`src/rtl/game_countdown_pkg.sv`:
```
// Shared game-core types and constants: countdown FSM states, BCD digit
// triple and the borrow-decrement used on the round-timer display.
package game_countdown_pkg;

  localparam int CLK25_HZ = 25_000_000;

  typedef enum logic [2:0] {
    CD_IDLE,
    CD_CONVERT,
    CD_RUN,
    CD_PAUSE,
    CD_EXPIRED
  } cd_state_t;

  typedef struct packed {
    logic [3:0] hund;
    logic [3:0] tens;
    logic [3:0] ones;
  } bcd3_t;

  // Caller guarantees a nonzero value, so the hundreds digit never wraps.
  function automatic bcd3_t bcd_dec(input bcd3_t v);
    bcd3_t r;
    r = v;
    if (v.ones != 4'd0) r.ones = v.ones - 4'd1;
    else begin
      r.ones = 4'd9;
      if (v.tens != 4'd0) r.tens = v.tens - 4'd1;
      else begin
        r.tens = 4'd9;
        r.hund = v.hund - 4'd1;
      end
    end
    return r;
  endfunction

endpackage

```
`src/rtl/game_countdown_bin2bcd.sv`:
```
// Sequential double-dabble: one shift-add-3 step per cycle, SEC_W cycles.
// Digit outputs are the result of the current step; valid while done is high.
module bin2bcd_seq
  import game_countdown_pkg::*;
#(
  parameter int SEC_W = 8
) (
  input  logic             clk25,
  input  logic             reset_n,
  input  logic             start,
  input  logic [SEC_W-1:0] bin,
  output logic             busy,
  output logic             done,
  output logic [3:0]       bcd_hund,
  output logic [3:0]       bcd_tens,
  output logic [3:0]       bcd_ones
);

  localparam int CW = $clog2(SEC_W + 1);

  logic [SEC_W-1:0] sh;
  logic [CW-1:0]    cnt;
  bcd3_t            acc, acc_adj, acc_nxt;

  always_comb begin
    acc_adj = acc;
    for (int d = 0; d < 3; d++)
      if (acc[d*4 +: 4] >= 4'd5) acc_adj[d*4 +: 4] = acc[d*4 +: 4] + 4'd3;
    acc_nxt = 12'({acc_adj, sh[SEC_W-1]});
  end

  assign done = busy && (cnt == CW'(SEC_W - 1));
  assign {bcd_hund, bcd_tens, bcd_ones} = acc_nxt;

  always_ff @(posedge clk25 or negedge reset_n) begin
    if (!reset_n) begin
      sh   <= '0;
      acc  <= '0;
      cnt  <= '0;
      busy <= 1'b0;
    end else if (start) begin
      sh   <= bin;
      acc  <= '0;
      cnt  <= '0;
      busy <= 1'b1;
    end else if (busy) begin
      sh  <= sh << 1;
      acc <= acc_nxt;
      cnt <= cnt + 1'b1;
      if (done) busy <= 1'b0;
    end
  end

endmodule

```
`src/rtl/game_countdown.sv`:
```
// Round countdown timer: loads seconds, converts to BCD, then decrements
// once per CLK_HZ cycles with BCD borrow, pulsing tick and expire_pulse.
module game_countdown
  import game_countdown_pkg::*;
#(
  parameter int CLK_HZ = CLK25_HZ,
  parameter int SEC_W  = 8
) (
  input  logic             clk25,
  input  logic             reset_n,
  input  logic             load,
  input  logic [SEC_W-1:0] load_value,
  input  logic             start,
  input  logic             pause,
  output logic [SEC_W-1:0] seconds_left,
  output logic [3:0]       bcd_hund,
  output logic [3:0]       bcd_tens,
  output logic [3:0]       bcd_ones,
  output logic             busy,
  output logic             running,
  output logic             tick,
  output logic             expired,
  output logic             expire_pulse
);

  localparam int            PW     = (CLK_HZ > 1) ? $clog2(CLK_HZ) : 1;
  localparam logic [PW-1:0] PS_TOP = PW'(CLK_HZ - 1);

  logic [1:0]       rst_ff;
  logic             rst_n;
  cd_state_t        state, state_nxt;
  logic [PW-1:0]    presc, presc_nxt;
  logic [SEC_W-1:0] cnt_nxt;
  bcd3_t            bcd, bcd_nxt;
  logic [3:0]       conv_h, conv_t, conv_o;
  logic             conv_done, tick_nxt, xp_nxt;

  // Assert asynchronously, release two edges later in the clk25 domain.
  always_ff @(posedge clk25 or negedge reset_n) begin
    if (!reset_n) rst_ff <= 2'b00;
    else          rst_ff <= {rst_ff[0], 1'b1};
  end
  assign rst_n = rst_ff[1];

  bin2bcd_seq #(.SEC_W(SEC_W)) u_bcd (
    .clk25    (clk25),
    .reset_n  (rst_n),
    .start    (load),
    .bin      (load_value),
    .busy     (busy),
    .done     (conv_done),
    .bcd_hund (conv_h),
    .bcd_tens (conv_t),
    .bcd_ones (conv_o)
  );

  always_comb begin
    state_nxt = state;
    presc_nxt = presc;
    cnt_nxt   = seconds_left;
    bcd_nxt   = bcd;
    tick_nxt  = 1'b0;
    xp_nxt    = 1'b0;
    if (load) begin
      state_nxt = CD_CONVERT;
      presc_nxt = '0;
      cnt_nxt   = load_value;
    end else begin
      case (state)
        CD_CONVERT:
          if (conv_done) begin
            state_nxt = CD_IDLE;
            bcd_nxt   = '{hund: conv_h, tens: conv_t, ones: conv_o};
          end
        CD_IDLE:
          if (start && !pause) begin
            presc_nxt = '0;
            if (seconds_left == '0) begin
              state_nxt = CD_EXPIRED;
              xp_nxt    = 1'b1;
            end else state_nxt = CD_RUN;
          end
        CD_RUN, CD_PAUSE:
          // The resume edge counts, so a P-cycle pause shifts ticks by exactly P.
          if (pause) state_nxt = CD_PAUSE;
          else begin
            state_nxt = CD_RUN;
            if (presc == PS_TOP) begin
              presc_nxt = '0;
              cnt_nxt   = seconds_left - 1'b1;
              bcd_nxt   = bcd_dec(bcd);
              tick_nxt  = 1'b1;
              if (seconds_left == SEC_W'(1)) begin
                state_nxt = CD_EXPIRED;
                xp_nxt    = 1'b1;
              end
            end else presc_nxt = presc + 1'b1;
          end
        default: ;
      endcase
    end
  end

  always_ff @(posedge clk25 or negedge rst_n) begin
    if (!rst_n) begin
      state        <= CD_IDLE;
      presc        <= '0;
      seconds_left <= '0;
      bcd          <= '0;
      tick         <= 1'b0;
      expire_pulse <= 1'b0;
    end else begin
      state        <= state_nxt;
      presc        <= presc_nxt;
      seconds_left <= cnt_nxt;
      bcd          <= bcd_nxt;
      tick         <= tick_nxt;
      expire_pulse <= xp_nxt;
    end
  end

  assign bcd_hund = bcd.hund;
  assign bcd_tens = bcd.tens;
  assign bcd_ones = bcd.ones;
  assign running  = (state == CD_RUN);
  assign expired  = (state == CD_EXPIRED);

endmodule

```
`config.mk`:
```
export PLATFORM = asap7
export DESIGN_NAME = game_countdown
export DESIGN_NICKNAME = d
export VERILOG_FILES = /design/src/rtl/game_countdown_pkg.sv /design/src/rtl/game_countdown_bin2bcd.sv /design/src/rtl/game_countdown.sv
export SDC_FILE = /design/constraint.sdc
export NUM_CORES = 1
export LEC_CHECK = 0
export BUFFER_PORTS_ARGS = -buffer_cell BUFx2_ASAP7_75t_R
export CORE_MARGIN = 0.5
export CORE_UTILIZATION = 61
export CORNER = BC
export CTS_CLUSTER_DIAMETER = 25
export DETAILED_ROUTE_END_ITERATION = 8
export PLACE_DENSITY = 0.82
export SYNTH_ARGS = -nofsm -noshare
export SYNTH_HDL_FRONTEND = slang
export SYNTH_SLANG_ARGS = --single-unit
```
`constraint.sdc`:
```
# times in ps, capacitances in fF
create_clock -name clk25 -period 385 [get_ports clk25]
set_clock_uncertainty 15 [all_clocks]
set_input_delay 38.5 -clock clk25 [delete_from_list [all_inputs] [get_ports clk25]]
set_output_delay 38.5 -clock clk25 [all_outputs]
set_load 0.5 [all_outputs]
```
==> summary.txt, run 1 <==
Outcome
  • Outcome: finished clean

Critical path
  • Top cell family by delay on the critical path: simple AND/OR/NAND/NOR gates
  • Critical path cell sequence: OR5x1 -> OR4x1 -> OR5x1 -> OR5x1 -> XOR2x2 -> AND2x4
  • Reg2Reg Launch Point: presc[0]
  • Category of the most critical setup path: reg2reg
  • Master of the slowest instance on the critical path: DFFASRHQNx1
  • Slack of the worst reg-to-reg path: 53 ps
  • Register-to-Register Path Depth: 6
  • Crit start category: flop
  • Largest stage delay, worst path: 63 ps
  • Terminus of the critical flop-to-flop path: presc[24]
  • CP bufs+invs: 0
  • Worst path arrival time: 354 ps
  • Critical Path End Type: flop
  • Critical path required time: 406 ps
  • Crit path max fanout: 11
  • Library cell appearing most often on the critical path: OR5x1

Power and ir drop
  • Net Sw Power: 278 uW
  • Share of total power consumed by net switching: 37.7%
  • Power consumption: 738 uW
  • Cell Int Power: 459 uW
  • Power per cell area: 9550 mW/mm^2
  • Worst IR drop on VDD: 6.47 mV
  • Relative contribution of combinational cells to total power: 30.0%
  • Clock network fraction of total power: 27.2%
  • Leakage power summed over all cells: 0.0373 uW
  • Relative contribution of sequential cells to total power: 42.7%

Clock network
  • Number of levels in the clock H-tree: 3
  • Cell at the root of the clock tree: BUFx2
  • Clock net sink count: 77
  • CTS tree: done
  • Latest clock arrival within the worst-skew pair: 49 ps
  • Worst-path clk slew: 28 ps
  • Num CTS Buffers: 9
  • Post-CTS setup-driven buffer insertion count: 0
  • Number of buffers on the longest clock path: 2

Placement
  • Sum of net half-perimeters after detailed placement: 893 microns
  • Gp weighted congestion: 0.550
  • Port Buffers: 37
  • Post-Place Setup Slack: 56.6 ps
  • Cell area after placement: 74.5 sq um

Yosys
  • Mean Syn Cell Area: 0.140 sq um
  • Synth area leaders: DFFASRHQNx1 43%, NAND2x1 4.6%, OAI21x1 4.6%
  • Most used standard cells in the synthesized netlist: 77 x DFFASRHQNx1, 57 x INVx1, 36 x NAND2x1, 34 x AO21x1, 27 x OAI21x1
  • Synth Instances: 488
  • Netlist cell types: 31
  • Total of warnings raised by yosys: 1
  • Ys async rst share: 100%
  • Area share of the leading cell type in the synthesized netlist: 42.9%
  • Library cell occupying the most area in the post-synthesis netlist: DFFASRHQNx1
  • Register area share after synthesis: 42.9%
  • Number of synthesized register bits: 77
  • Commonest register cell after synthesis: DFFASRHQNx1
  • Leading cell type by number of instances after synthesis: DFFASRHQNx1
  • Synthesized area: 68.1 sq um

Finish
  • Post-route standard cell area excluding fillers: 77.3 sq um
  • Area grow syn2layout: 13.5%
  • Post-Route Utilization: 71.9%
  • Final net count: 616
  • Antenna cell count: 0
  • Fraction of layout instances using a drive strength above 1: 27.6%

GRT
  • Aggregate global-route resource usage: 11.9%
  • Wire length of the first global-routing pass: 2090 microns
  • Total congestion overflow after global routing: 0
  • Largest net degree at the start of global routing: 76
  • Via count of the first global-routing pass: 4,503

Routing
  • Remaining DRCs: 0
  • First-pass iteration count of the detailed router: 4
  • Routed length on M2: 426 microns
  • Per-cell routed wire length: 1.84 microns
  • Wire length reported by the detailed router: 1260 microns
  • Number of vias per cell: 7.26
  • M4 wire length: 123 microns
  • Sum of M3 wire segment lengths after detailed routing: 676 microns
  • Count of routing violations after the opening detailed-route iteration: 164
  • Final antenna-violating net count: 0
  • Via count: 4,964
  • Uppermost layer routed: M5

Timing
  • Final setup violating endpoints: 0
  • Share of the clock period used by the worst path: 86.3%
  • Tightest Pin Transition: 240 ps
  • Remaining max-slew budget at the tightest pin: 25.0%
  • Minimum clock period after layout: 332 ps
  • Pins over their slew limit: 0
  • Final setup margin: 52.6 ps
  • Setup repair after global routing missed its margin: no
  • Setup TNS: 0 ps
  • Hold Fails Final Rpt: 0
  • F_max: 3010 MHz

Min path
  • Number of cells on the worst hold path: 3
  • Hold WC Path Type: in2reg
  • Hold path startpoint: pause
  • Min-Delay Endpoint: state[0]

Floorplanning
  • Die Height: 11.6 microns
  • # rows: 38
  • Die span in x: 11.6 microns
  • Floorplan Core Area: 107 sq um
  • Die Outline Area: 134 sq um
  • Effective utilization at floorplan: 63.3%
  • I/O pin total: 38

Run
  • Max_cap viols: 0
==> cell type report <==
class / instances / area (sq um)
Clock buffer: 14 / 1.55
Multi-Input combinational cell: 324 / 34.1
Inverter: 57 / 2.51
Fill cell: 541 / 30.2
Tap cell: 76 / 2.22
Sequential cell: 77 / 29.2
Clock inverter: 2 / 0.146
Timing Repair Buffer: 56 / 4.14
Tie cell: 78 / 3.41
==> state kept, by name, summed over array words and instances, names as in the netlist <==
register	count
bcd_hund	4
bcd_ones	4
bcd_tens	4
expire_pulse	1
presc	25
rst_ff	2
seconds_left	8
state	3
tick	1
u_bcd.acc	12
u_bcd.busy	1
u_bcd.cnt	4
u_bcd.sh	8
==> logic make-up (layout without fill, tap and decap cells) <==
logic type	Yosys count	after routing	share of synthesized area [%]
and+or+nand+nor	178	178	24.5
AOI/OAI and AO/OA	122	122	19.9
buffers and inverters	86	129	6.94
DFF	77	77	42.9
xor gates and xnor gates	24	24	5.65
other	1	78	0.0642
==> repair_timing <==
action / 4_1_cts / 5_1_grt
hold buffers: 15 / 0
hold endpoints to repair: 19 / 0
gates resized for setup: 0 / 0
==> how the worst max path moves through the flow <==
stage          startpoint         to  slack (ps)  depth (start not counted)
2_1_floorplan    presc[0]  presc[24]          78                          9
3_3_place_gp     presc[0]  presc[24]          60                          6
3_5_place_dp     presc[0]  presc[16]          57                          6
4_1_cts          presc[0]  presc[16]          53                          6
5_1_grt          presc[0]  presc[16]          46                          6
6_report         presc[0]  presc[24]          53                          6
==> power by group through the flow <==
stage	Sequential [uW]	Combinational, uW	Clock [uW]
2_1_floorplan	304	193	0
3_3_place_gp	320	214	0
3_5_place_dp	322	218	0
4_1_cts	315	222	202
5_1_grt	319	233	211
6_report	315	222	201
==> metal layers <==
metal / vias up / GRT usage [%]
M5: 0 / 3.44
M6: 0 / 0
M3: 325 / 24.6
M7: - / 0
M2: 2763 / 28.2
M1: 1838 / -
M4: 38 / 2.41
==> layout by cell type (no fill, tap or decap), types with 2 or more instances in the layout <==
cell type     n
AO21x1       34
XNOR2x2      16
OA21x2       13
AND5x1        4
OR5x1        10
BUFx12        2
XOR2x2        8
DFFASRHQNx1  77
AOI211x1      2
OAI21x1      27
TIEHIx1      78
BUFx3         4
BUFx2        62
NOR2x1       23
NAND3x1       4
OAI22x1       7
OA211x2      21
OR2x2        12
OR3x1        25
AND2x2       23
AND3x1       14
INVx1        56
AOI22x1       2
INVx3         2
NAND2x1      36
AND4x1        3
BUFx8         2
AO32x1        6
AOI21x1       8
OR4x1        23
==> worst reg2reg max path, delay by kind of cell, from the launching register on <==
kind / cells / stage delay (ps)
AND/OR/NAND/NOR: 5 / 218
flip-flops: 1 / 63
XOR/XNOR: 1 / 26
==> metrics by stage <==
step                      std cells  hold slack [ps]
after floorplan                 565             6.60
after global placement          653             16.7
after detailed placement        653             16.9
after CTS                       684             5.37
after global routing            684             2.56
final                           684             6.93
Power figures use the tool's default switching activity.
==> run 2: changes to the inputs <==
ABC_AREA = 1   (was default)
==> summary.txt, run 2 <==
Outcome
  • Outcome: finished clean (unchanged)

Power and ir drop
  • Power per cell area: 9580 mW/mm^2 (was 9550 mW/mm^2)
  • Leakage power summed over all cells: 0.0419 uW (was 0.0373 uW)
  • Worst IR drop on VDD: 6.96 mV (was 6.47 mV)

Timing
  • Setup TNS: 0 ps (unchanged)
  • Final setup margin: 70.9 ps (was 52.6 ps)
  • Min Hold Slack: 6.07 ps (was 6.93 ps)
  • Setup repair after global routing missed its margin: no (unchanged)
  • Tightest Pin Transition: 247 ps (was 240 ps)
  • F_max: 3180 MHz (was 3010 MHz)
  • Hold Fails Final Rpt: 0 (unchanged)
  • Remaining max-slew budget at the tightest pin: 22.8% (was 25.0%)
  • Final setup violating endpoints: 0 (unchanged)
  • Share of the clock period used by the worst path: 81.6% (was 86.3%)
  • Pins over their slew limit: 0 (unchanged)
  • Minimum clock period after layout: 314 ps (was 332 ps)

Floorplanning
  • Die Height: 12.2 microns (was 11.6 microns)
  • Effective utilization at floorplan: 61.9% (was 63.3%)
  • Floorplan Core Area: 123 sq um (was 107 sq um)
  • # rows: 41 (was 38)
  • Die span in x: 12.2 microns (was 11.6 microns)
  • Die Outline Area: 148 sq um (was 134 sq um)
  • I/O pin total: 38 (unchanged)

Clock network
  • Number of buffers on the longest clock path: 2 (unchanged)
  • Worst-path clk slew: 22 ps (was 28 ps)
  • Cell at the root of the clock tree: BUFx4 (was BUFx2)
  • Latest clock arrival within the worst-skew pair: 50 ps (was 49 ps)
  • Num CTS Buffers: 9 (unchanged)
  • CTS tree: done (unchanged)
  • Number of levels in the clock H-tree: 3 (unchanged)
  • Number of gates given a new drive strength after cts: 0 (unchanged)
  • Clock net sink count: 77 (unchanged)

Yosys
  • Synth area leaders: DFFASRHQNx1 38%, NAND2x1 9.1%, NOR2x1 6.9% (was DFFASRHQNx1 43%, NAND2x1 4.6%, OAI21x1 4.6%)
  • Commonest register cell after synthesis: DFFASRHQNx1 (unchanged)
  • Ys async rst share: 100% (unchanged)
  • Synth Instances: 573 (was 488)
  • Leading cell type by number of instances after synthesis: INVx1 (was DFFASRHQNx1)
  • Synthesized area: 75.9 sq um (was 68.1 sq um)
  • Register area share after synthesis: 38.5% (was 42.9%)
  • Most used standard cells in the synthesized netlist: 90 x INVx1, 79 x NAND2x1, 77 x DFFASRHQNx1, 60 x NOR2x1, 32 x OAI21x1 (was 77 x DFFASRHQNx1, 57 x INVx1, 36 x NAND2x1, 34 x AO21x1, 27 x OAI21x1)
  • Total of warnings raised by yosys: 1 (unchanged)
  • Netlist cell types: 35 (was 31)
  • Area share of the leading cell type in the synthesized netlist: 38.5% (was 42.9%)
  • Mean Syn Cell Area: 0.132 sq um (was 0.140 sq um)
  • Library cell occupying the most area in the post-synthesis netlist: DFFASRHQNx1 (unchanged)
  • Number of synthesized register bits: 77 (unchanged)

Routing
  • Number of vias per cell: 6.67 (was 7.26)
  • Wire length reported by the detailed router: 1350 microns (was 1260 microns)
  • Remaining DRCs: 0 (unchanged)
  • Per-cell routed wire length: 1.72 microns (was 1.84 microns)
  • M4 wire length: 113 microns (was 123 microns)
  • Routed length on M2: 461 microns (was 426 microns)
  • Final antenna-violating net count: 0 (unchanged)
  • Via count: 5,220 (was 4,964)
  • Count of routing violations after the opening detailed-route iteration: 80 (was 164)
  • Sum of M3 wire segment lengths after detailed routing: 732 microns (was 676 microns)
  • First-pass iteration count of the detailed router: 4 (unchanged)

Finish
  • Multi-input gate area in the final layout: 41.1 sq um (was 34.1 sq um)
  • Post-route standard cell area excluding fillers: 86.6 sq um (was 77.3 sq um)
  • Register with the highest flop count: presc (unchanged)
  • Final net count: 709 (was 616)
  • Area grow syn2layout: 14.1% (was 13.5%)
  • Antenna cell count: 0 (unchanged)
  • Registers with the highest flip-flop counts: presc (25), u_bcd.acc (12) (unchanged)
  • Number of flip-flops in the largest register: 25 (unchanged)
  • Post-layout instance count excluding filler cells: 783 (was 684)
  • Fill cell total of the finished layout: 629 (was 541)
  • Fraction of layout instances using a drive strength above 1: 22.4% (was 27.6%)
  • Most common cell after layout, fill and taps aside: INVx1 (was TIEHIx1)
  • Top library cells by usage in the layout, fill and taps aside: 89 x INVx1, 79 x NAND2x1, 78 x TIEHIx1 (was 78 x TIEHIx1, 77 x DFFASRHQNx1, 62 x BUFx2)
  • Sequential cell area in the final layout: 29.2 sq um (unchanged)

Critical path
  • Category of the most critical setup path: reg2reg (unchanged)
  • Top cell family by delay on the critical path: simple AND/OR/NAND/NOR gates (unchanged)
  • Largest stage delay, worst path: 66 ps (was 63 ps)
  • Critical Path End Type: flop (unchanged)
  • CP bufs+invs: 2 (was 0)
  • Terminus of the critical flop-to-flop path: seconds_left[0] (was presc[24])
  • Crit path max fanout: 19 (was 11)
  • Worst path arrival time: 335 ps (was 354 ps)
  • Critical path cell sequence: INVx4 -> NOR2x2 -> INVx1 -> NOR3x1 -> NOR2x1 -> NAND2x1 -> NAND2x1 (was OR5x1 -> OR4x1 -> OR5x1 -> OR5x1 -> XOR2x2 -> AND2x4)
  • Crit start category: flop (unchanged)
  • Library cell appearing most often on the critical path: NAND2x1 (was OR5x1)
  • Critical path required time: 406 ps (about the same)
  • Reg2Reg Launch Point: state[2] (was presc[0])
  • Slack of the worst reg-to-reg path: 71 ps (was 53 ps)
  • Master of the slowest instance on the critical path: DFFASRHQNx1 (unchanged)
  • Register-to-Register Path Depth: 7 (was 6)

GRT
  • Total congestion overflow after global routing: 0 (unchanged)
  • Largest net degree at the start of global routing: 76 (unchanged)
  • Via count of the first global-routing pass: 5,024 (was 4,503)
  • Aggregate global-route resource usage: 11.6% (was 11.9%)
  • Wire length of the first global-routing pass: 2240 microns (was 2090 microns)

Placement
  • Cell area after placement: 83.2 sq um (was 74.5 sq um)
  • Port Buffers: 37 (unchanged)
  • Sum of net half-perimeters after detailed placement: 999 microns (was 893 microns)
  • Post-Place Setup Slack: 77.3 ps (was 56.6 ps)
  • Number of placed instances with taps included: 755 (was 653)
  • Gp weighted congestion: 0.537 (was 0.550)

Min path
  • Min-Delay Endpoint: tick (was state[0])
  • Hold WC Path Type: in2reg (unchanged)
  • Number of cells on the worst hold path: 2 (was 3)
  • Hold path startpoint: load (was pause)

Run
  • Max_cap viols: 0 (unchanged)
-- run 2: logic make-up after synthesis --
logic type / Yosys count / share of synthesized area [%]
and+or+nand+nor: 237 / 30.4
AOI/OAI and AO/OA: 125 / 18.9
buffers and inverters: 110 / 7.34
DFF: 77 / 38.5
xor gates and xnor gates: 23 / 4.86
other: 1 / 0.0576
-- run 2: worst max-delay path by stage --
| stage | startpoint | depth (start not counted) | slack (ps) | end |
|---|---|---|---|---|
| CTS | state[2] | 7 | 73 | seconds_left[0] |
| global route | state[2] | 7 | 59 | seconds_left[0] |
| floorplan | presc[2] | 7 | 147 | presc[5] |
| global placement | state[2] | 7 | 80 | seconds_left[1] |
| detailed placement | state[2] | 7 | 77 | seconds_left[0] |
| finish | state[2] | 7 | 71 | seconds_left[0] |
-- run 2: through the flow --
stage               util (%)  power [uW]
floorplan                  -         572
global placement        67.9         624
detailed placement      67.9         629
CTS                     70.7         833
global route            70.7         860
finish                  70.7         830
-- run 2: repair_timing --
action                    in CTS  in global routing
hold endpoints to repair      12                  0
setup buffers                  0                  0
hold buffers                  12                  0
-- run 2: worst reg2reg max path: stages (launching register included) --
cell	delay, ps
DFFASRHQNx1	66
INVx4	16
NOR2x2	37
INVx1	61
NOR3x1	38
NOR2x1	42
NAND2x1	15
NAND2x1	13
-- run 2: layer usage --
layer	vias up	part of all wire, %	GRT usage, %
M1	2011	-	-
M2	2892	34	25.5
M3	274	54	25.7
M4	43	8.4	1.99
M5	0	3.0	3.64
M6	0	0	0
M7	-	0	0
-- run 2: final cells by class --
class,instances,area share (%)
multi-input combinational,385,47.4
sequential,77,33.7
inverter,94,4.88
timing repair buffer,51,4.33
tie,78,3.94
tap,82,2.76
clock inverter,7,1.87
clock buffer,9,1.06
-- run 2: power by group --
| group | switching, uW | total (uW) | internal [uW] |
|---|---|---|---|
| registers | 37.7 | 291 | 253 |
| logic | 188 | 334 | 146 |
| clock network | 131 | 204 | 73.0 |
